<file path="config.mk">
export PLATFORM = asap7
export DESIGN_NAME = mul_div_unit
export DESIGN_NICKNAME = d
export VERILOG_FILES = /design/src/rtl/mul_div_unit_pkg.sv /design/src/rtl/mdu_iter_step.sv /design/src/rtl/mul_div_unit.sv
export SDC_FILE = /design/constraint.sdc
export NUM_CORES = 1
export LEC_CHECK = 0
export BUFFER_PORTS_ARGS = -buffer_cell BUFx2_ASAP7_75t_R
export CAP_MARGIN = 20
export CORE_ASPECT_RATIO = 2
export CORE_MARGIN = 2
export CORE_UTILIZATION = 57
export CORNER = TC
export DETAILED_ROUTE_END_ITERATION = 6
export PLACE_DENSITY = 0.8
export SLEW_MARGIN = 25
export SYNTH_ARGS = -nofsm -noshare
export SYNTH_HDL_FRONTEND = slang
export SYNTH_HIERARCHICAL = 1
export SYNTH_MINIMUM_KEEP_SIZE = 0
export SYNTH_SLANG_ARGS = --single-unit
</file>
<file path="constraint.sdc">
# times in ps, capacitances in fF
create_clock -name btn -period 595 [get_ports btn]
set_input_delay 89.25 -clock btn [delete_from_list [all_inputs] [get_ports btn]]
set_output_delay 89.25 -clock btn [all_outputs]
set_load 1 [all_outputs]
</file>
<file path="src/rtl/mul_div_unit_pkg.sv">
// Shared encodings and defaults for the iterative multiply/divide unit.
package mul_div_unit_pkg;
   localparam int DEFAULT_WIDTH = 32;

   typedef enum logic [1:0] {
      OP_MULT  = 2'b00,
      OP_MULTU = 2'b01,
      OP_DIV   = 2'b10,
      OP_DIVU  = 2'b11
   } op_e;

   typedef enum logic [1:0] {
      ST_IDLE = 2'b00,
      ST_CALC = 2'b01,
      ST_FIX  = 2'b10
   } state_e;
endpackage

</file>
<file path="src/rtl/mdu_iter_step.sv">
// One combinational iteration: LSB-first shift-add multiply or restoring divide step.
// Multiply keeps {acc,lo} as the shifting product; divide keeps acc=remainder, lo=dividend/quotient.
module mdu_iter_step import mul_div_unit_pkg::*; #(
   parameter int WIDTH = DEFAULT_WIDTH
) (
   input  logic             i_is_div,
   input  logic [WIDTH-1:0] i_acc,
   input  logic [WIDTH-1:0] i_lo,
   input  logic [WIDTH-1:0] i_b,
   output logic [WIDTH-1:0] o_acc,
   output logic [WIDTH-1:0] o_lo
);
   logic [WIDTH:0]   w_sum;
   logic [WIDTH:0]   w_shift;
   logic [WIDTH-1:0] w_rem;
   logic             w_ge;

   assign w_sum   = {1'b0, i_acc} + (i_lo[0] ? {1'b0, i_b} : '0);
   assign w_shift = {i_acc, i_lo[WIDTH-1]};
   assign w_ge    = (w_shift >= {1'b0, i_b});
   // When the subtract succeeds the difference is below the divisor, so WIDTH bits suffice.
   assign w_rem   = w_shift[WIDTH-1:0] - i_b;

   always_comb begin
      o_acc = w_sum[WIDTH:1];
      o_lo  = {w_sum[0], i_lo[WIDTH-1:1]};
      if (i_is_div) begin
         o_acc = w_ge ? w_rem : w_shift[WIDTH-1:0];
         o_lo  = {i_lo[WIDTH-2:0], w_ge};
      end
   end
endmodule

</file>
<file path="src/rtl/mul_div_unit.sv">
// Iterative MULT/MULTU/DIV/DIVU with HI/LO; start-to-done is WIDTH+1 edges.
// busy stalls the issuer; start/mthi/mtlo while busy are dropped.
module mul_div_unit import mul_div_unit_pkg::*; #(
   parameter int WIDTH = DEFAULT_WIDTH
) (
   input  logic             btn,
   input  logic             Rst,
   input  logic             start,
   input  logic [1:0]       op,
   input  logic [WIDTH-1:0] opA,
   input  logic [WIDTH-1:0] opB,
   input  logic             mthi,
   input  logic             mtlo,
   input  logic [WIDTH-1:0] wdat,
   input  logic             rd_hi,
   output logic [WIDTH-1:0] rdat,
   output logic             busy,
   output logic             done,
   output logic             div_by_zero
);
   localparam int CW = $clog2(WIDTH);
   localparam logic [CW-1:0] LAST = CW'(WIDTH - 1);

   state_e           r_state, w_next_state;
   logic [CW-1:0]    r_cnt;
   logic [WIDTH-1:0] r_acc, r_shf, r_opb, r_hi, r_lo;
   logic             r_is_div, r_neg_res, r_neg_rem, r_dbz, r_done, r_dbz_out;

   logic             w_sign_a, w_sign_b;
   logic [WIDTH-1:0] w_mag_a, w_mag_b, w_step_acc, w_step_lo, w_fix_hi, w_fix_lo;
   logic [2*WIDTH-1:0] w_prod_neg;

   assign w_sign_a   = ~op[0] & opA[WIDTH-1];
   assign w_sign_b   = ~op[0] & opB[WIDTH-1];
   assign w_mag_a    = w_sign_a ? -opA : opA;
   assign w_mag_b    = w_sign_b ? -opB : opB;
   assign w_prod_neg = -{r_acc, r_shf};

   mdu_iter_step #(.WIDTH(WIDTH)) u_step (
      .i_is_div (r_is_div),
      .i_acc    (r_acc),
      .i_lo     (r_shf),
      .i_b      (r_opb),
      .o_acc    (w_step_acc),
      .o_lo     (w_step_lo)
   );

   always_ff @(posedge btn or posedge Rst) begin
      if (Rst) r_state <= ST_IDLE;
      else     r_state <= w_next_state;
   end

   always_comb begin
      w_next_state = r_state;
      unique case (r_state)
         ST_IDLE: if (start) w_next_state = ST_CALC;
         ST_CALC: if (r_cnt == LAST) w_next_state = ST_FIX;
         ST_FIX:  w_next_state = ST_IDLE;
         default: w_next_state = ST_IDLE;
      endcase
   end

   // Divide-by-zero leaves the raw iteration result: all-ones quotient, dividend in acc.
   always_comb begin
      w_fix_hi = r_acc;
      w_fix_lo = r_shf;
      if (!r_is_div) begin
         if (r_neg_res) {w_fix_hi, w_fix_lo} = w_prod_neg;
      end else if (!r_dbz) begin
         if (r_neg_res) w_fix_lo = -r_shf;
         if (r_neg_rem) w_fix_hi = -r_acc;
      end
   end

   always_ff @(posedge btn or posedge Rst) begin
      if (Rst) begin
         r_cnt     <= '0;
         r_acc     <= '0;
         r_shf     <= '0;
         r_opb     <= '0;
         r_hi      <= '0;
         r_lo      <= '0;
         r_is_div  <= 1'b0;
         r_neg_res <= 1'b0;
         r_neg_rem <= 1'b0;
         r_dbz     <= 1'b0;
         r_done    <= 1'b0;
         r_dbz_out <= 1'b0;
      end else begin
         r_done    <= 1'b0;
         r_dbz_out <= 1'b0;
         case (r_state)
            ST_IDLE: begin
               if (start) begin
                  r_cnt     <= '0;
                  r_acc     <= '0;
                  r_shf     <= w_mag_a;
                  r_opb     <= w_mag_b;
                  r_is_div  <= op[1];
                  r_neg_res <= w_sign_a ^ w_sign_b;
                  r_neg_rem <= w_sign_a;
                  r_dbz     <= op[1] && (opB == '0);
               end else begin
                  if (mthi) r_hi <= wdat;
                  if (mtlo) r_lo <= wdat;
               end
            end
            ST_CALC: begin
               r_acc <= w_step_acc;
               r_shf <= w_step_lo;
               r_cnt <= r_cnt + 1'b1;
            end
            ST_FIX: begin
               r_hi      <= w_fix_hi;
               r_lo      <= w_fix_lo;
               r_done    <= 1'b1;
               r_dbz_out <= r_dbz;
            end
            default: ;
         endcase
      end
   end

   assign busy        = (r_state != ST_IDLE);
   assign done        = r_done;
   assign div_by_zero = r_dbz_out;
   assign rdat        = rd_hi ? r_hi : r_lo;
endmodule

</file>
<file path="asap7_excerpts/config.mk">
# Some lines of asap7/config.mk
# A value set with ?= is a default, which the design's own settings replace.
export DONT_USE_CELLS          = *x1p*_ASAP7* *xp*_ASAP7*
export DONT_USE_CELLS          += SDF* ICG*
export PLACE_DENSITY ?= 0.60
export MIN_ROUTING_LAYER       ?= M2
export MIN_CLK_ROUTING_LAYER   ?= M4
export MAX_ROUTING_LAYER       ?= M7
</file>
<file path="asap7_excerpts/tech.lef">
# Some lines of asap7/lef/asap7_tech_1x_201209.lef
LAYER M2
  TYPE ROUTING ;
  DIRECTION HORIZONTAL ;
  WIDTH 0.018 ;
  PITCH 0.045 0.036 ;
END M2
LAYER M3
  TYPE ROUTING ;
  DIRECTION VERTICAL ;
  PITCH 0.036 ;
  WIDTH 0.018 ;
END M3
LAYER M4
  TYPE ROUTING ;
  DIRECTION HORIZONTAL ;
  PITCH 0.048 ;
  WIDTH 0.024 ;
END M4
LAYER M5
  TYPE ROUTING ;
  DIRECTION VERTICAL ;
  PITCH 0.048 ;
  WIDTH 0.024 ;
END M5
LAYER M6
  TYPE ROUTING ;
  DIRECTION HORIZONTAL ;
  PITCH 0.064 ;
  WIDTH 0.032 ;
END M6
LAYER M7
  TYPE ROUTING ;
  DIRECTION VERTICAL ;
  PITCH 0.064 ;
  WIDTH 0.032 ;
  TYPE ROUTING ;
  DIRECTION VERTICAL ;
END M7
# Some lines of asap7/lef/asap7sc7p5t_28_R_1x_220121a.lef
SITE asap7sc7p5t
  CLASS CORE ;
  SIZE 0.054 BY 0.270 ;
END asap7sc7p5t
</file>
<file path="asap7_excerpts/setRC.tcl">
# Some lines of asap7/setRC.tcl
# Resistance in kohm and capacitance in fF, per um of wire. Final timing uses extracted values instead.
set_layer_rc -layer M2 -resistance 4.62311E-02 -capacitance 1.84542E-01
set_layer_rc -layer M3 -resistance 3.63251E-02 -capacitance 1.53955E-01
set_layer_rc -layer M4 -resistance 2.03083E-02 -capacitance 1.89434E-01
set_layer_rc -layer M5 -resistance 1.93005E-02 -capacitance 1.71593E-01
set_layer_rc -layer M6 -resistance 1.18619E-02 -capacitance 1.76146E-01
set_layer_rc -layer M7 -resistance 1.25311E-02 -capacitance 1.47030E-01
set_wire_rc -signal -resistance 3.23151E-02 -capacitance 1.73323E-01
set_wire_rc -clock -resistance 5.13971E-02 -capacitance 1.44549E-01
</file>
<file path="asap7_excerpts/cells.lib">
/* Excerpt of the cell library that the flow read, with its values unchanged. Cells: for some kinds
   of gate, the type with the most total area after synthesis of run 1. It also covers part of the
   worst setup path after synthesis of run 1. Some of that path's arcs have their delay table, with
   only the index points near the path's slews and loads. Of an arc's conditions, only those that
   set its delay on the path are kept. The other tables are samples, cut to their first index
   points. All files have the units and conditions of the first. Other cells, attributes and tables
   are omitted. */
/* asap7/lib/NLDM/asap7sc7p5t_AO_RVT_TT_nldm_211120.lib.gz */
library (asap7sc7p5t_AO_RVT_TT_nldm_211120) {
  delay_model : table_lookup;
  capacitive_load_unit (1,ff);
  leakage_power_unit : "1pW";
  time_unit : "1ps";
  voltage_unit : "1V";
  input_threshold_pct_fall : 50;
  input_threshold_pct_rise : 50;
  nom_temperature : 25;
  nom_voltage : 0.7;
  output_threshold_pct_fall : 50;
  output_threshold_pct_rise : 50;
  slew_lower_threshold_pct_fall : 10;
  slew_lower_threshold_pct_rise : 10;
  slew_upper_threshold_pct_fall : 90;
  slew_upper_threshold_pct_rise : 90;
  operating_conditions (PVT_0P7V_25C) {
    process : 1;
    temperature : 25;
    voltage : 0.7;
  }
  lu_table_template (delay_template_7x7_x1) {
    variable_1 : input_net_transition;
    variable_2 : total_output_net_capacitance;
  }
  cell (AO21x1_ASAP7_75t_R) {
    area : 0.08748;
    leakage_power () {
      value : 121.333;
    }
    pin (Y) {
      direction : output;
      function : "(A1 * A2) + (B)";
      timing () {
        related_pin : "A1";
        timing_sense : positive_unate;
        timing_type : combinational;
        cell_fall (delay_template_7x7_x1) {
          index_1 ("10, 20, 40");
          index_2 ("0.72, 1.44, 2.88, 5.76");
          values ( \
            "21.1685, 24.2102, 29.479, 39.152", \
            "24.4273, 27.4572, 32.7291, 42.4191", \
            "29.9196, 33.0527, 38.3962, 48.1216" \
          );
        }
      }
    }
    pin (A1) {
      direction : input;
      capacitance : 0.556025;
    }
    pin (A2) {
      direction : input;
      capacitance : 0.57002;
    }
    pin (B) {
      direction : input;
      capacitance : 0.570737;
    }
  }
}
/* asap7/lib/NLDM/asap7sc7p5t_INVBUF_RVT_TT_nldm_220122.lib.gz */
library (asap7sc7p5t_INVBUF_RVT_TT_nldm_211120) {
  lu_table_template (delay_template_7x7_x1) {
    variable_1 : input_net_transition;
    variable_2 : total_output_net_capacitance;
  }
  cell (BUFx2_ASAP7_75t_R) {
    area : 0.0729;
    pin (Y) {
      direction : output;
      function : "A";
      timing () {
        related_pin : "A";
        timing_sense : positive_unate;
        timing_type : combinational;
        cell_fall (delay_template_7x7_x1) {
          index_1 ("20, 40");
          index_2 ("1.44, 2.88, 5.76, 11.52");
          values ( \
            "23.8343, 26.8191, 32.0155, 41.7962", \
            "30.2713, 33.4216, 38.7057, 48.4234" \
          );
        }
      }
    }
    pin (A) {
      direction : input;
      capacitance : 0.534279;
    }
  }
}
/* asap7/lib/NLDM/asap7sc7p5t_OA_RVT_TT_nldm_211120.lib.gz */
library (asap7sc7p5t_OA_RVT_TT_nldm_211120) {
  lu_table_template (delay_template_7x7_x1) {
    variable_1 : input_net_transition;
    variable_2 : total_output_net_capacitance;
  }
  cell (OA211x2_ASAP7_75t_R) {
    area : 0.11664;
    pin (Y) {
      direction : output;
      function : "(A1 * B * C) + (A2 * B * C)";
      timing () {
        related_pin : "C";
        timing_sense : positive_unate;
        timing_type : combinational;
        when : "(A1 * A2 * B)";
        cell_fall (delay_template_7x7_x1) {
          index_1 ("5, 10, 20");
          index_2 ("1.44, 2.88, 5.76");
          values ( \
            "37.0058, 41.0607, 47.5157", \
            "38.6479, 42.7264, 49.1665", \
            "42.104, 46.1781, 52.5883" \
          );
        }
      }
    }
    pin (A1) {
      direction : input;
      capacitance : 0.488092;
    }
    pin (A2) {
      direction : input;
      capacitance : 0.516908;
    }
    pin (B) {
      direction : input;
      capacitance : 0.393812;
    }
    pin (C) {
      direction : input;
      capacitance : 0.404454;
    }
  }
}
/* asap7/lib/NLDM/asap7sc7p5t_SEQ_RVT_TT_nldm_220123.lib */
library (asap7sc7p5t_SEQ_RVT_TT_nldm_220123) {
  power_lut_template (passive_power_template_7x1) {
    variable_1 : input_transition_time;
  }
  cell (DFFASRHQNx1_ASAP7_75t_R) {
    area : 0.37908;
    leakage_power () {
      value : 288.555;
    }
    pin (QN) {
      direction : output;
      function : "IQN";
    }
    pin (CLK) {
      direction : input;
      capacitance : 0.462899;
      internal_power () {
        when : "(!D * !RESETN * !SETN * !QN)";
        rise_power (passive_power_template_7x1) {
          index_1 ("5, 10");
          values ( \
            "0.267014, 0.264108" \
          );
        }
      }
    }
    pin (D) {
      direction : input;
      capacitance : 0.561679;
    }
    pin (RESETN) {
      direction : input;
      capacitance : 0.73979;
    }
    pin (SETN) {
      direction : input;
      capacitance : 1.07945;
    }
    ff (IQN,IQNN) {
      clear : "!SETN";
      clocked_on : "CLK";
      next_state : "!D";
      preset : "!RESETN";
    }
  }
}
/* asap7/lib/NLDM/asap7sc7p5t_SIMPLE_RVT_TT_nldm_211120.lib.gz */
library (asap7sc7p5t_SIMPLE_RVT_TT_nldm_211120) {
  lu_table_template (delay_template_7x7_x1) {
    variable_1 : input_net_transition;
    variable_2 : total_output_net_capacitance;
  }
  power_lut_template (power_template_7x7_x1) {
    variable_1 : input_transition_time;
    variable_2 : total_output_net_capacitance;
  }
  cell (AND2x2_ASAP7_75t_R) {
    area : 0.08748;
    leakage_power () {
      value : 149.786;
    }
    pin (Y) {
      direction : output;
      function : "(A * B)";
    }
    pin (A) {
      direction : input;
      capacitance : 0.483326;
    }
    pin (B) {
      direction : input;
      capacitance : 0.526322;
    }
  }
  cell (MAJx2_ASAP7_75t_R) {
    area : 0.13122;
    pin (Y) {
      direction : output;
      function : "(A * B) + (A * C) + (B * C)";
      timing () {
        related_pin : "C";
        timing_sense : positive_unate;
        timing_type : combinational;
        when : "(!A * B)";
        cell_fall (delay_template_7x7_x1) {
          index_1 ("10, 20, 40, 80, 160");
          index_2 ("1.44, 2.88, 5.76");
          values ( \
            "28.7274, 32.2831, 38.1369", \
            "31.6061, 35.1627, 41.0159", \
            "36.8218, 40.3671, 46.2383", \
            "44.6411, 48.3506, 54.463", \
            "55.4399, 59.5234, 65.8787" \
          );
        }
      }
    }
    pin (A) {
      direction : input;
      capacitance : 0.597618;
    }
    pin (B) {
      direction : input;
      capacitance : 1.12771;
    }
    pin (C) {
      direction : input;
      capacitance : 0.95901;
    }
  }
  cell (NAND2x1_ASAP7_75t_R) {
    area : 0.08748;
    pin (Y) {
      direction : output;
      function : "(!A) + (!B)";
      timing () {
        related_pin : "B";
        timing_sense : negative_unate;
        timing_type : combinational;
        cell_rise (delay_template_7x7_x1) {
          index_1 ("20, 40, 80");
          index_2 ("1.44, 2.88");
          values ( \
            "16.7799, 22.6515", \
            "22.5123, 29.8862", \
            "30.6965, 40.686" \
          );
        }
      }
    }
    pin (A) {
      direction : input;
      capacitance : 0.990183;
    }
    pin (B) {
      direction : input;
      capacitance : 0.990331;
    }
  }
  cell (XNOR2x2_ASAP7_75t_R) {
    area : 0.16038;
    leakage_power () {
      value : 236.537;
    }
    pin (Y) {
      direction : output;
      function : "(A * B) + (!A * !B)";
      internal_power () {
        related_pin : "B";
        when : "!A";
        rise_power (power_template_7x7_x1) {
          index_1 ("5, 10, 20");
          index_2 ("1.44, 2.88");
          values ( \
            "0.489691, 0.497529", \
            "0.485732, 0.493245", \
            "0.479902, 0.487415" \
          );
        }
      }
    }
    pin (A) {
      direction : input;
      capacitance : 0.972655;
    }
    pin (B) {
      direction : input;
      capacitance : 0.940348;
    }
  }
  cell (XOR2x2_ASAP7_75t_R) {
    area : 0.16038;
    pin (Y) {
      direction : output;
      function : "(A * !B) + (!A * B)";
      timing () {
        related_pin : "B";
        timing_sense : negative_unate;
        timing_type : combinational;
        when : "A";
        cell_rise (delay_template_7x7_x1) {
          index_1 ("10, 20");
          index_2 ("1.44, 2.88");
          values ( \
            "34.2749, 38.0655", \
            "37.7394, 41.5295" \
          );
        }
      }
    }
    pin (A) {
      direction : input;
      capacitance : 0.920837;
    }
    pin (B) {
      direction : input;
      capacitance : 0.972031;
    }
  }
}
</file>
# Word-level counts from Yosys, hierarchy flattened
# Index checks and enable logic that the tools add are counted.
# totals
reg_bits	173
output_inout_bits	35
# classes
n_addsub	8
n_mux	32
n_reduce_logical	11
magnitude_cmp	1
bitwise_logic	4
n_eq_ne	8
# ops
cell	count
32-bit two-way mux	21
32-bit case mux with 2 select lines	4
32-bit negator	4
64-bit negator	1
32-bit by 33-bit adder with 33-bit output	1
33-bit by 32-bit greater-or-equal comparator with 1-bit output	1
32-bit zero test	1
32-bit subtractor	1
2-bit inequality test, second input constant	5
5-bit case mux with 2 select lines	1
2-bit AND reduction	3
3-bit AND reduction	2
2-bit nonzero test	3
5-bit by 1-bit adder with 5-bit output, second input constant	1
5-bit equality test, second input constant	1
5-bit two-way mux	1
2-bit two-way mux	2
2-bit case mux with 2 select lines	1
1-bit AND	2
2-bit by 1-bit equality test with 1-bit output, second input constant	1
2-bit equality test, second input constant	1
2-bit zero test	1
1-bit two-way mux	2
1-bit logical AND	1
other kinds (2)	2

# Logic depth before layout (Yosys ltp)
# Gate-level depths: netlist of run 1.
# logic_depth
word_depth	5
mapped_depth	19
ltp_nobuf	15

# Hierarchy
# The synthesis of run 1 kept the hierarchy.
# by_module_without_submodules
module	cells_per_inst	area_per_inst_um2	n_inst
mul_div_unit	1351	181.273	1
mdu_iter_step	997	105.049	1

# Least setup slack after synthesis of run 1
# No wires, ideal clock.
# synth_timing
kind	reg2reg
from	register r_shf[0]
to	register r_acc[27]
n_path_buf	5
t_required_ps	586.3
t_arrival_ps	652.7
stages_incl_launch_ff	20
setup_time_ps	8.7
slack_ps	-66.4
cell_sequence	DFFASRHQNx1 > INVx1 > BUFx2 > BUFx2 > BUFx2 > BUFx2 > BUFx2 > NAND2x1 > FAx1 > MAJx2 > AO222x2 > MAJx2 > AO21x1 > OA222x2 > AO21x1 > AO21x1 > XOR2x2 > NAND2x1 > OA211x2 > AO32x1
# synth_between
elab_chain_len	4
# synth_lines
item	line	text
from (decl)	mul_div_unit.sv:26	logic [WIDTH-1:0] r_acc, r_shf, r_opb, r_hi, r_lo;
from (signal assigned)	mul_div_unit.sv:97	r_shf <= w_mag_a;
from (signal assigned)	mul_div_unit.sv:110	r_shf <= w_step_lo;
32-bit two-way mux	mdu_iter_step.sv:18	assign w_sum = {1'b0, i_acc} + (i_lo[0] ? {1'b0, i_b} : '0);
32-bit by 33-bit adder with 33-bit output	mdu_iter_step.sv:18	
32-bit two-way mux	mdu_iter_step.sv:27	if (i_is_div) begin
named net w_step_acc[27]	mul_div_unit.sv:30	logic [WIDTH-1:0] w_mag_a, w_mag_b, w_step_acc, w_step_lo, w_fix_hi, w_fix_lo;
32-bit case mux with 2 select lines	mul_div_unit.sv:92	case (r_state)
to (signal assigned)	mul_div_unit.sv:109	r_acc <= w_step_acc;
to (decl)	mul_div_unit.sv:26	
# The timed path passes the listed nets, and every way through them passes these cells.
# A chain may end at the register's enable or synchronous reset.

# Final worst setup path of run 1
# Same ends and word-level chain as after synthesis.

# Cells and area after synthesis of run 1, for the excerpt's cell types
# synth_cells_by_type
lib_cell	count	area_um2
DFFASRHQNx1	173	65.581
XNOR2x2	200	32.076
AO21x1	236	20.645
AND2x2	203	17.758
NAND2x1	143	12.510
BUFx2	158	11.518
OA211x2	97	11.314
XOR2x2	49	7.859
MAJx2	43	5.642
types not in the excerpt (46)	1046	101.418
all cells	2348	286.322

# Cell delays on the worst setup path before layout of run 1
# No wires, ideal clock.
# synth_path_start
kind	reg2reg
launch_clk_at_ps	0.0
# synth_arcs
lib_cell	arc	edges	input_slew_ps	load_fF	cell_delay_ps	t_out_ps
DFFASRHQNx1	CLK to QN	rise to rise	0.0	4.16	69.5	69.5
INVx1	A to Y	rise to fall	49.9	2.78	26.2	95.8
BUFx2	A to Y	fall to fall	29.6	5.73	35.2	130.9
BUFx2	A to Y	fall to fall	23.9	5.04	32.0	162.9
BUFx2	A to Y	fall to fall	21.5	5.81	32.6	195.5
BUFx2	A to Y	fall to fall	23.9	5.00	32.0	227.5
BUFx2	A to Y	fall to fall	21.4	6.37	33.5	261.0
NAND2x1	B to Y	fall to rise	25.8	1.49	18.7	279.7
FAx1	CI to CON	rise to fall	27.2	2.93	34.3	314.0
MAJx2	C to Y	fall to fall	50.8	0.54	36.7	350.7
AO222x2	C2 to Y	fall to fall	9.5	2.17	44.0	394.7
MAJx2	C to Y	fall to fall	18.4	1.14	30.4	425.1
AO21x1	A2 to Y	fall to fall	11.5	0.54	20.0	445.1
OA222x2	C1 to Y	fall to fall	8.8	2.06	34.4	479.5
AO21x1	A1 to Y	fall to fall	15.8	3.67	34.0	513.5
AO21x1	A1 to Y	fall to fall	28.8	1.52	30.2	543.7
XOR2x2	B to Y	fall to rise	15.3	0.99	34.9	578.7
NAND2x1	B to Y	rise to fall	10.8	0.40	7.3	586.0
OA211x2	C to Y	fall to fall	9.3	0.46	35.6	621.6
AO32x1	A3 to Y	fall to fall	12.2	0.56	31.1	652.7
# synth_capture
t_arrival_ps	652.7
t_required_ps	586.3
slack_ps	-66.4

==> metrics list, run 1 <==
- The filler cells instantiated in the layout total 2637.
- Number of setup buffers added after CTS: 0
- WL/cell: 2.99 um
- The netlist uses 55 different library cells.
- DRT M2 WL: 2060 um
- Headroom to the max-slew limit came out at 0.241.
- First-pass GRT wire length: 12300 um
- Based on the critical path, the design can be clocked at up to 1730 MHz.
- Clock-pin slew was measured on the worst setup and hold paths at 15 ps.
- Count of placed standard cells in the final layout, fillers left out: 2830
- Sum of routed wire length over all layers: 8460 um
* Number of standard cells after synthesis: 2348
* Layout Skew: 9.11 ps
- Most common cell after layout, fill and taps aside: AO21x1
- I/O pin count: 139
- Top_reg_cell synth: DFFASRHQNx1
* Worst min-delay path category: primary input to asynchronous set/reset pin
- Traced cell by cell, the critical path runs through INVx2 -> BUFx3 -> AND2x2 -> AO222x2 -> MAJx2 -> AO21x1 -> OA222x2 -> AO21x2 -> AO21x1 -> XOR2x2 -> NAND2x1 -> OA211x2 -> AO32x1.
- At the end of routability-driven placement, the weighted congestion stood at 0.677.
- Setup repair after global routing missed its margin: false
- Cell internal power was estimated by the tool at 2.90 mW.
* PostCTS Resize Cnt: 0
* Ratio of routed vias to standard cells: 8.46
- Dividing the final minimum period by the clock period gives 0.972.
* DRC violation total after the first TritonRoute iteration: 676
- The analysis attributes to net switching a power of 2.23 mW.
- Insertion delay to the later sink of the worst-skew pair: 85 ps
- Counting the buffers created by CTS gives 17.
* Gate power share: 0.773
- Sequential share of power: 0.153
* Max H-tree Level: 4
- Area grow syn2layout: 9.44%
- In this run the static leakage power is 228 nW.
* Avg Cell Area, Syn: 0.122 um2
* Switching Fraction: 0.435
- HPWL after detailed placement: 6700 um
- Along the worst path, the maximum fanout reaches 58.
- After routing, the total negative slack on setup checks comes to 0 ps.
- STA puts the critical path data required time at 668 ps.
- In the detailed route, the total length drawn on M3 is 4780 um.
- Of the cells placed in the final design, the portion with a size suffix greater than 1 is 0.427.
- Startpoint kind of the worst setup timing path: register
- OpenSTA, run right after detailed placement, puts the worst setup slack at 56.2 ps.
* Total grt overflow: 0
* Power density over the cells: 16400 nW/um2
* Initial standard-cell utilization of the core: 0.580
* DRC violations left: 0
* Chip Height: 35.7 um
- In this design, the critical path's most frequently occurring cell is AO21x1.
* Fraction of synthesis flops using an asynchronous set or reset pin: 1.00
* Count of buffers inserted at the top-level ports: 138
- Part of the total power dissipated in the clock network: 0.075
- # hold bufs at CTS: 0
- Die X: 19.8 um
- Slowest stage cell on the critical path: DFFASRHQNx1
* Seq. cell area: 65.6 um2
* Count of inserted antenna diode cells: 0
* Number of vias after detailed routing: 23900
- Post-layout nets: 2691
- CTS tree: built
- Row count: 116
- In this run, synthesis produced a sequential element count of 173.
- Result of the run: completed
- In the layout the commonest cells are 235 x AO21x1, 203 x INVx1, 203 x AND2x2.
- The worst-case IR drop observed on VDD is 6.26 mV.
- Max Slew Vio Count: 0
- Min Hold Slack: 16.7 ps
* Number of nets still failing antenna checks after routing: 0
- Proportion of synthesized chip area in sequential cells: 0.229
- Once placement completed, the tool counted placed cells totaling 2792.
- Multi-input gate area: 199 um2
- Slew @ Worst Pin: 243 ps
* Number of warnings reported in the yosys synthesis log: 33
- The clock passes through at most 2 buffers.
- Maximum Capacitance Violations: 0
- Detailed routing placed a total of 680 um of wire on M4.
- The tree built by TritonCTS fans out to 173 sinks.
- For this run, the total global-route usage over all layers was measured as 0.139.
* Die area: 708 um2
- Shortest clock period the worst path allows after layout: 579 ps
- Number of search-and-repair iterations in the first detailed-routing pass: 4
- Largest net degree at the start of global routing: 93
- Data arrives at the worst endpoint at 652 ps.
- In this run the cell area of the synthesized design comes to 286 um2.
- Final hold violation count: 0
* Fin worst setup slack: 16.5 ps
* Delay of the slowest cell on the worst path: 64 ps
* Type of the worst setup path: register to register
* Root buf cell: BUFx8
- Placeable core region: 494 um2
- Setup violations remaining at the end of the flow were counted as 0.
- The number of global-route vias before repair was 22000.
* CP Capture Type: register
path summary, 6_finish.rpt:
check / startpoint / to / slack (ps) / depth (start not counted)
worst max-delay path: r_shf[0] / r_acc[27] / 16 / 13
worst min-delay path: Rst / r_lo[21] / 17 / 2
max in group asynchronous: Rst / r_is_div / 390 / 5
worst min register to register: r_opb[18] / r_opb[18] / 64 / 1
worst max register to register: r_shf[0] / r_acc[27] / 16 / 13
min in group btn: op[1] / r_is_div / 31 / 2
final cells by class:
class                      instances  share of cell area
timing repair buffer             217              0.0581
clock inverter                    10             0.00447
tap                              232              0.0216
inverter                         209              0.0296
sequential                       173               0.209
tie                              173              0.0241
multi-input combinational       1794               0.634
clock buffer                      22              0.0188
registers in the layout, summed over array words and instances, names as in the netlist:
name and flops:
done 1, r_state 2, r_lo 32, r_acc 32, r_neg_res 1, r_cnt 5
r_hi 32, r_shf 32, r_is_div 1, div_by_zero 1, r_neg_rem 1, r_dbz 1
r_opb 32
cells by family (layout without fill, tap and decap cells):
logic type / Yosys count / in the layout / synth area share
and+or+nand+nor: 760 / 760 / 0.244
xor gates and xnor gates: 253 / 253 / 0.142
DFF: 173 / 173 / 0.229
adders and majority gates: 45 / 45 / 0.0211
buffers and inverters: 380 / 458 / 0.0772
other: 1 / 173 / 0.000153
AOI/OAI and AO/OA: 736 / 736 / 0.286
power by group through the flow:
stage	Clock [mW]	Combinational (mW)	Sequential, mW
3_5_place_dp	0	3.89	0.787
6_report	0.383	3.97	0.784
3_3_place_gp	0	3.85	0.782
2_1_floorplan	0	3.41	0.740
5_1_grt	0.391	4.06	0.791
4_1_cts	0.380	3.90	0.780
critical path: cells and delay by family, from the launching register on:
kind / cells / cell delay (ps)
flip-flops: 1 / 64
adder cells (fa/ha/maj): 1 / 33
AO/OA/AOI/OAI: 7 / 254
AND/OR/NAND/NOR: 2 / 62
XOR/XNOR: 1 / 37
buffers and inverters: 2 / 63
metal layers:
metal,GRT usage,share of wire,vias up
M2,0.215,0.24,13000
M3,0.333,0.57,1943
M1,-,-,8565
M7,0.00539,0.0044,-
M6,0.000963,0.0011,10
M4,0.0207,0.080,431
M5,0.0929,0.10,12
cells in the mapped netlist, types with 3 or more instances:
cell / instances / area share
AND4x1: 79 / 0.028
OA21x2: 152 / 0.054
AO22x1: 12 / 0.0055
BUFx3: 8 / 0.0024
MAJx2: 43 / 0.020
OR2x2: 65 / 0.020
AO31x2: 5 / 0.0041
AO21x1: 236 / 0.072
NOR3x1: 4 / 0.0022
OR4x1: 29 / 0.010
OA211x2: 97 / 0.040
OA31x2: 6 / 0.0046
AOI211x1: 22 / 0.013
AND3x1: 94 / 0.029
NOR2x1: 44 / 0.013
OR3x1: 63 / 0.019
AO211x2: 5 / 0.0041
NAND2x1: 143 / 0.044
AOI21x1: 62 / 0.025
BUFx2: 158 / 0.040
OAI22x1: 5 / 0.0025
AO32x1: 62 / 0.025
XNOR2x2: 200 / 0.11
DFFASRHQNx1: 173 / 0.23
OR5x1: 3 / 0.0012
BUFx6f: 5 / 0.0025
XOR2x2: 49 / 0.027
AO221x1: 21 / 0.011
XNOR2x1: 3 / 0.0018
INVx1: 208 / 0.032
AND5x1: 21 / 0.0086
OAI21x1: 26 / 0.011
AOI221x1: 6 / 0.0043
OA22x2: 11 / 0.0056
AND2x2: 203 / 0.062
stage by stage:
step | power [mW] | util | instance area [um2]
after global placement | 4.63 | 0.617 | 305
after global routing | 5.24 | 0.635 | 313
after detailed placement | 4.68 | 0.617 | 305
after floorplan | 4.15 | - | 294
after CTS | 5.06 | 0.632 | 312
final | 5.13 | 0.635 | 313
Note: power is estimated with default switching activity, not from simulation.
==> run 2: changes to the inputs <==
--- a/config.mk
+++ b/config.mk
@@ -6,14 +6,13 @@
 export NUM_CORES = 1
 export LEC_CHECK = 0
 export BUFFER_PORTS_ARGS = -buffer_cell BUFx2_ASAP7_75t_R
-export CAP_MARGIN = 20
+export CAP_MARGIN = 25
 export CORE_ASPECT_RATIO = 2
 export CORE_MARGIN = 2
-export CORE_UTILIZATION = 57
+export CORE_UTILIZATION = 50
 export CORNER = TC
 export DETAILED_ROUTE_END_ITERATION = 6
-export PLACE_DENSITY = 0.8
-export SLEW_MARGIN = 25
+export PLACE_DENSITY = 0.72
 export SYNTH_ARGS = -nofsm -noshare
 export SYNTH_HDL_FRONTEND = slang
 export SYNTH_HIERARCHICAL = 1
==> run 2 against run 1 <==
  * Largest cell class unchanged
  * Final cell count up 0.85%
  * Total power grew 0.64%
  * First-iteration DRC count down 15%
  * Highest routed layer is now M5
  * Sequential cell count did not move
  * Sequential power shrank 2%
==> metrics list, run 2 (synthesis results as in run 1) <==
- Largest net degree at the start of global routing: 94
* HPWL after detailed placement: 7040 um
- PostCTS Resize Cnt: 0
* Row count: 124
- Count of placed standard cells in the final layout, fillers left out: 2854
* Leading cell types in the layout, fill and taps excluded: 235 x AO21x1, 203 x INVx1, 203 x AND2x2
* Number of sinks on the clock net: 173
- Count of buffers inserted at the top-level ports: 138
- The number of setup buffers added after CTS is 0.
- After clock tree synthesis, the clock-pin slew on the worst setup and hold paths is 16 ps.
* Die X: 20.9 um
- Worst Path Required: 671 ps
* Layout Skew: 10.3 ps
- Clock tree synthesis selected as its root buffer the cell BUFx8.
* Maximum Capacitance Violations: 0
- For this run the aggregate overflow at the end of global routing stands at 0.
- The first global-routing pass estimated 12600 um of wire.
- The finished cells cover 314 um2.
- From synthesis to final layout, the design area changed by 9.79%.
- After detailed routing, the number of remaining DRC violations is 0.
- I/O pin count: 139
* Final estimated routing congestion in global placement: 0.656
- The setup path with the least slack is of type register to register.
- Vias in the first global route: 21800
- Shortest clock period the worst path allows after layout: 554 ps
- Measured in cells, the most critical reg-to-reg path has a length of 13.
* Seq. cell area: 65.6 um2
- Of the cells placed in the final design, the portion with a size suffix greater than 1 is 0.429.
- Chip Height: 37.8 um
- The worst-case IR drop observed on VDD is 4.42 mV.
- Initial standard-cell utilization of the core: 0.508
* Post-placement cell area: 306 um2
- Measured against its own limit, the worst slew margin works out to 0.166.
* Slew @ Worst Pin: 267 ps
* DRT M2 WL: 2240 um
- In the detailed route, the total length drawn on M4 is 571 um.
* Startpoint kind of the worst setup timing path: register
- For this run, the post-layout net count is 2700.
- The H-tree was split into 4 levels.
- The final-report max-slew violation count was 0.
- The region available for standard cell placement spans 564 um2.
- Reg-to-reg startpoint: r_acc[13]
- Hold repair after CTS inserted 0 buffers.
- Cts bufs inserted: 17
* DRC violation total after the first TritonRoute iteration: 574
* Buffer depth of the longest clock path: 2
- WL/cell: 3.07 um
- Setup violations remaining at the end of the flow were counted as 0.
* Multi-input gate area: 199 um2
- At the worst endpoint, the arrival time is 631 ps.
* Count of placed standard cells including taps: 2823
- The first TritonRoute pass finished after 4 iterations.
* Most common cell after layout, fill and taps aside: AO21x1
* Final period utilization: 0.932
- The floorplan step defined a die boundary enclosing 792 um2.
- Worst R2R End: r_acc[16]
* Insertion delay to the later sink of the worst-skew pair: 85 ps
* Max FO, Critical Path: 22
- 0 antenna diodes ended up in the layout.
* Final hold violation count: 0
- For this run, the top clock speed supported by timing is 1800 MHz.
- Total Negative Setup Slacks: 0 ps
- Final design utilization: 0.557
- Power density over the cells: 16400 nW/um2
- LEAKAGE: 227 nW
- TritonCTS built the clock tree.
- Sum of routed wire length over all layers: 8770 um
- The flow ran to the end, and the final reports show no timing, DRC or antenna violations.
* Sum of M3 wire segment lengths after detailed routing: 5010 um
- In this run the remaining antenna-violating nets after routing total 0.
- The worst hold path belongs to the class primary input to asynchronous set/reset pin.
- Counting the fill cells in the layout gives 3087.
* CP Capture Type: register
- Setup repair after global routing left no endpoint under its margin.
* Global-route usage over all layers: 0.129
- The completed layout was analyzed and its total power is 5.17 mW.
* Worst reg2reg setup slack: 41 ps
- Number of vias after detailed routing: 23600
* Ratio of routed vias to standard cells: 8.28
run 2: worst max-delay path by stage:
| stage | start | to | slack (ps) | depth (start not counted) |
|---|---|---|---|---|
| detailed placement | r_shf[0] | r_acc[27] | 59 | 15 |
| floorplan | r_shf[0] | r_acc[27] | 0.6 | 19 |
| global route | r_acc[13] | r_acc[15] | 37 | 13 |
| finish | r_acc[13] | r_acc[16] | 41 | 13 |
| global placement | r_shf[0] | r_acc[27] | 61 | 15 |
| CTS | r_shf[0] | r_acc[27] | 55 | 15 |
run 2: critical path, cell delays in order, from the launching register on:
cell,delay (ps)
DFFASRHQNx1,87
INVx1,54
XNOR2x2,47
AND2x2,24
AND3x1,23
OA21x2,23
OR5x1,50
AOI21x1,16
AO211x2,66
BUFx3,39
AO21x1,23
XNOR2x2,36
AO21x1,20
AO32x1,33
run 2: power breakdown:
group          internal, mW  switching, mW
registers             0.604          0.168
clock network         0.222          0.168
logic                  2.09           1.91
run 2: final cells by class:
class,instances,area share
clock buffers,20,0.0187
clock inverters,11,0.00645
inverters,209,0.0295
multi-input cells,1794,0.632
flip-flops and latches,173,0.209
well taps,248,0.0230
tie cells,173,0.0241
repair buffers,226,0.0576
run 2: stage by stage:
stage / worst slack, ps / hold WS [ps]
2_1_floorplan: 0.625 / 60.6
3_3_place_gp: 60.9 / 62.7
3_5_place_dp: 59.3 / 65.2
4_1_cts: 55.4 / 23.9
5_1_grt: 37.3 / 21.9
6_report: 40.6 / 20.5
run 2: per-layer routing:
metal,track usage,part of all wire,up-vias
M4,0.0202,0.065,365
M3,0.312,0.57,1577
M5,0.0886,0.11,0
M1,-,-,8581
M6,0,0,0
M2,0.196,0.26,13100
M7,0,0,-
==> run 3: changes to the inputs <==
--- a/config.mk
+++ b/config.mk
@@ -5,12 +5,14 @@
 export SDC_FILE = /design/constraint.sdc
 export NUM_CORES = 1
 export LEC_CHECK = 0
-export BUFFER_PORTS_ARGS = -buffer_cell BUFx2_ASAP7_75t_R
+export BUFFER_PORTS_ARGS = -buffer_cell BUFx3_ASAP7_75t_R
 export CAP_MARGIN = 25
 export CORE_ASPECT_RATIO = 2
 export CORE_MARGIN = 2
 export CORE_UTILIZATION = 50
 export CORNER = TC
+export CTS_BUF_LIST = BUFx4_ASAP7_75t_R
+export CTS_CLUSTER_DIAMETER = 50
 export DETAILED_ROUTE_END_ITERATION = 6
 export PLACE_DENSITY = 0.72
 export SYNTH_ARGS = -nofsm -noshare
==> run 3 against run 2 <==
  * Global-route usage decreased by 0.069 points
  * Die area unchanged
  * Clock-buffer cell count decreased by 3
  * Setup slack got worse by 20 ps
  * Critical endpoint is now r_acc[30]
  * Highest routed layer is now M7
  * Critical path depth unchanged
  * Final cell count decreased by 0.28%
  * First-iteration DRC count decreased by 2.6%
  * Non-clock buffer count decreased by 8
  * Final area decreased by 0.91%
  * Routed wire length decreased by 0.76%
==> metrics list, run 3 (synthesis results as in run 1) <==
- Result of the run: completed
- Counting I/O delays and the setup requirement, the final critical path takes 575 ps.
- Power density over the cells: 16000 nW/um2
- Total Negative Setup Slacks: 0 ps
- Compared with the post-synthesis result, the final layout area differs by 8.78%.
* Max H-tree Level: 4
- For this design the static power due to leakage is 224 nW.
- Across all register-to-register paths, the minimum setup slack is 20 ps.
- For this block, the initial DRC count from the detailed router was 559.
- Critical path data arrival time: 644 ps
- Sum of routed wire length over all layers: 8710 um
* Worst min-delay path category: primary input to asynchronous set/reset pin
* Number of cells on the worst reg-to-reg path: 13
* Relative slew margins: 0.174
- Layout Skew: 8.35 ps
- Number of sinks on the clock net: 173
- Peak ir drop on the vdd network: 5.35 mV
- In this run the critical register-to-register path is launched from r_shf[0].
- In this run, post-CTS repair resized a total of 0 instances.
* I/O pin count: 139
- The critical path ends at r_acc[30].
* Final hold violation count: 0
- Ratio of routed vias to standard cells: 8.31
- CTS tree: built
* CP Capture Type: register
- # hold bufs at CTS: 0
- Along the worst path, the maximum fanout reaches 90.
- Placeable core region: 564 um2
- The number of global-route vias before repair came to 21500.
- The tool flagged a number of max-cap violations equal to 0.
- After clock tree synthesis, the clock-pin slew on the worst setup and hold paths is 33 ps.
* Max Slew Vio Count: 0
* Number of vias after detailed routing: 23600
- In this run the core area contains 124 standard-cell rows.
- Cts bufs inserted: 17
* CP Launch Point: r_shf[0]
- Startpoint kind of the worst setup timing path: register
- The detail route stage leaves a number of antenna-violating nets equal to 0.
* First-pass GRT wire length: 12500 um
- The number of antenna diodes in the final layout is 0.
- The critical path is of the register to register type.
- Across all hold checks on the routed design, the worst slack comes to 14.9 ps.
* Global-route usage over all layers: 0.128
- Final period utilization: 0.966
- At the end of routability-driven placement, the weighted congestion stood at 0.660.
- Leaving out fill and tap cells, the most frequent cell in the layout is AO21x1.
- Layout cell share with drive strength beyond 1: 0.427
- Worst Path Required: 664 ps
- The count of cells in the finished layout, fillers not included, comes to 2846.
* WL/cell: 3.06 um
* Fin worst setup slack: 20.1 ps
- Slew @ Worst Pin: 264 ps
- Input and output buffers added on the ports amount to 138.
- Leading cell types in the layout, fill and taps excluded: 235 x AO21x1, 213 x BUFx3, 203 x INVx1, 203 x AND2x2, 200 x XNOR2x2
- Post-Place Setup Slack: 51.9 ps
- Entering global routing, the biggest net connects 91 pins.
* Insertion delay to the later sink of the worst-skew pair: 88 ps
* Final count of negative-setup-slack endpoints: 0
- Fmax: 1740 MHz
- The number of setup buffers added after CTS is 0.
* HPWL after detailed placement: 6950 um
- Measured along the x axis, the die boundary spans 20.9 um.
* Total grt overflow: 0
- Die area: 792 um2
- Setup repair after global routing missed its margin: false
- Count of placed standard cells including taps: 2815
* Chip Height: 37.8 um
- Root buf cell: BUFx4
- Number of search-and-repair iterations in the first detailed-routing pass: 4
* Worst R2R End: r_acc[30]
- Buffer depth of the longest clock path: 2
- The initial utilization of the core area, before any placement, comes to 0.508.
* Overall power after layout: 4.98 mW
- DRC violations left: 0
* Post-layout nets: 2692
==> run 3: changes by cell type in the layout (fill, tap and decap cells not counted), sizes merged <==
cell / delta
BUF: -11
INV: +4
CKINVDC: -1
==> run 3: metal layers <==
metal,vias up,GRT usage,wire (um)
M3,1726,0.310,4970
M7,-,0.00118,9
M4,314,0.0216,676
M6,2,0,0
M1,8568,-,-
M5,2,0.0815,865
M2,13000,0.199,2180
==> run 3: power breakdown <==
group          total (mW)  internal, mW  switching [mW]  leakage, nW
Combinational        4.00          2.10            1.90          190
Clock               0.211        0.0650           0.146         3.69
Sequential          0.771         0.599           0.171         30.5
Total                4.98          2.77            2.22          224
==> run 3: critical path, stage by stage, from the launching register on <==
cell	delay [ps]
DFFASRHQNx1	67
INVx2	23
BUFx10	34
AND2x2	57
AND3x1	20
OR3x1	47
AND2x2	33
AO221x1	28
AO21x1	42
AO21x1	40
AO21x1	27
XOR2x2	35
OA22x2	23
AO32x1	25
==> run 3: how the worst min path moves through the flow <==
stage / to / slack (ps) / depth (start not counted)
2_1_floorplan: r_cnt[4] / 61 / 1
4_1_cts: r_lo[26] / 13 / 2
3_5_place_dp: r_opb[15] / 63 / 1
5_1_grt: r_lo[26] / 7 / 2
3_3_place_gp: r_cnt[4] / 63 / 1
6_report: r_lo[26] / 15 / 2
==> run 3: final cells by class <==
| class | instances | area, um2 |
|---|---|---|
| fill | 3048 | 253 |
| multi-input combinational | 1794 | 199 |
| sequential | 173 | 65.6 |
| timing repair buffer | 218 | 19.4 |
| inverter | 209 | 9.27 |
| tie | 173 | 7.57 |
| tap | 248 | 7.23 |
| clock inverter | 14 | 2.00 |
| clock buffer | 17 | 1.74 |
==> run 3: metrics by stage <==
stage,cell area [um2],utilization
3_5_place_dp,308,0.546
4_1_cts,311,0.552
2_1_floorplan,294,-
6_report,311,0.552
5_1_grt,311,0.552
3_3_place_gp,308,0.546
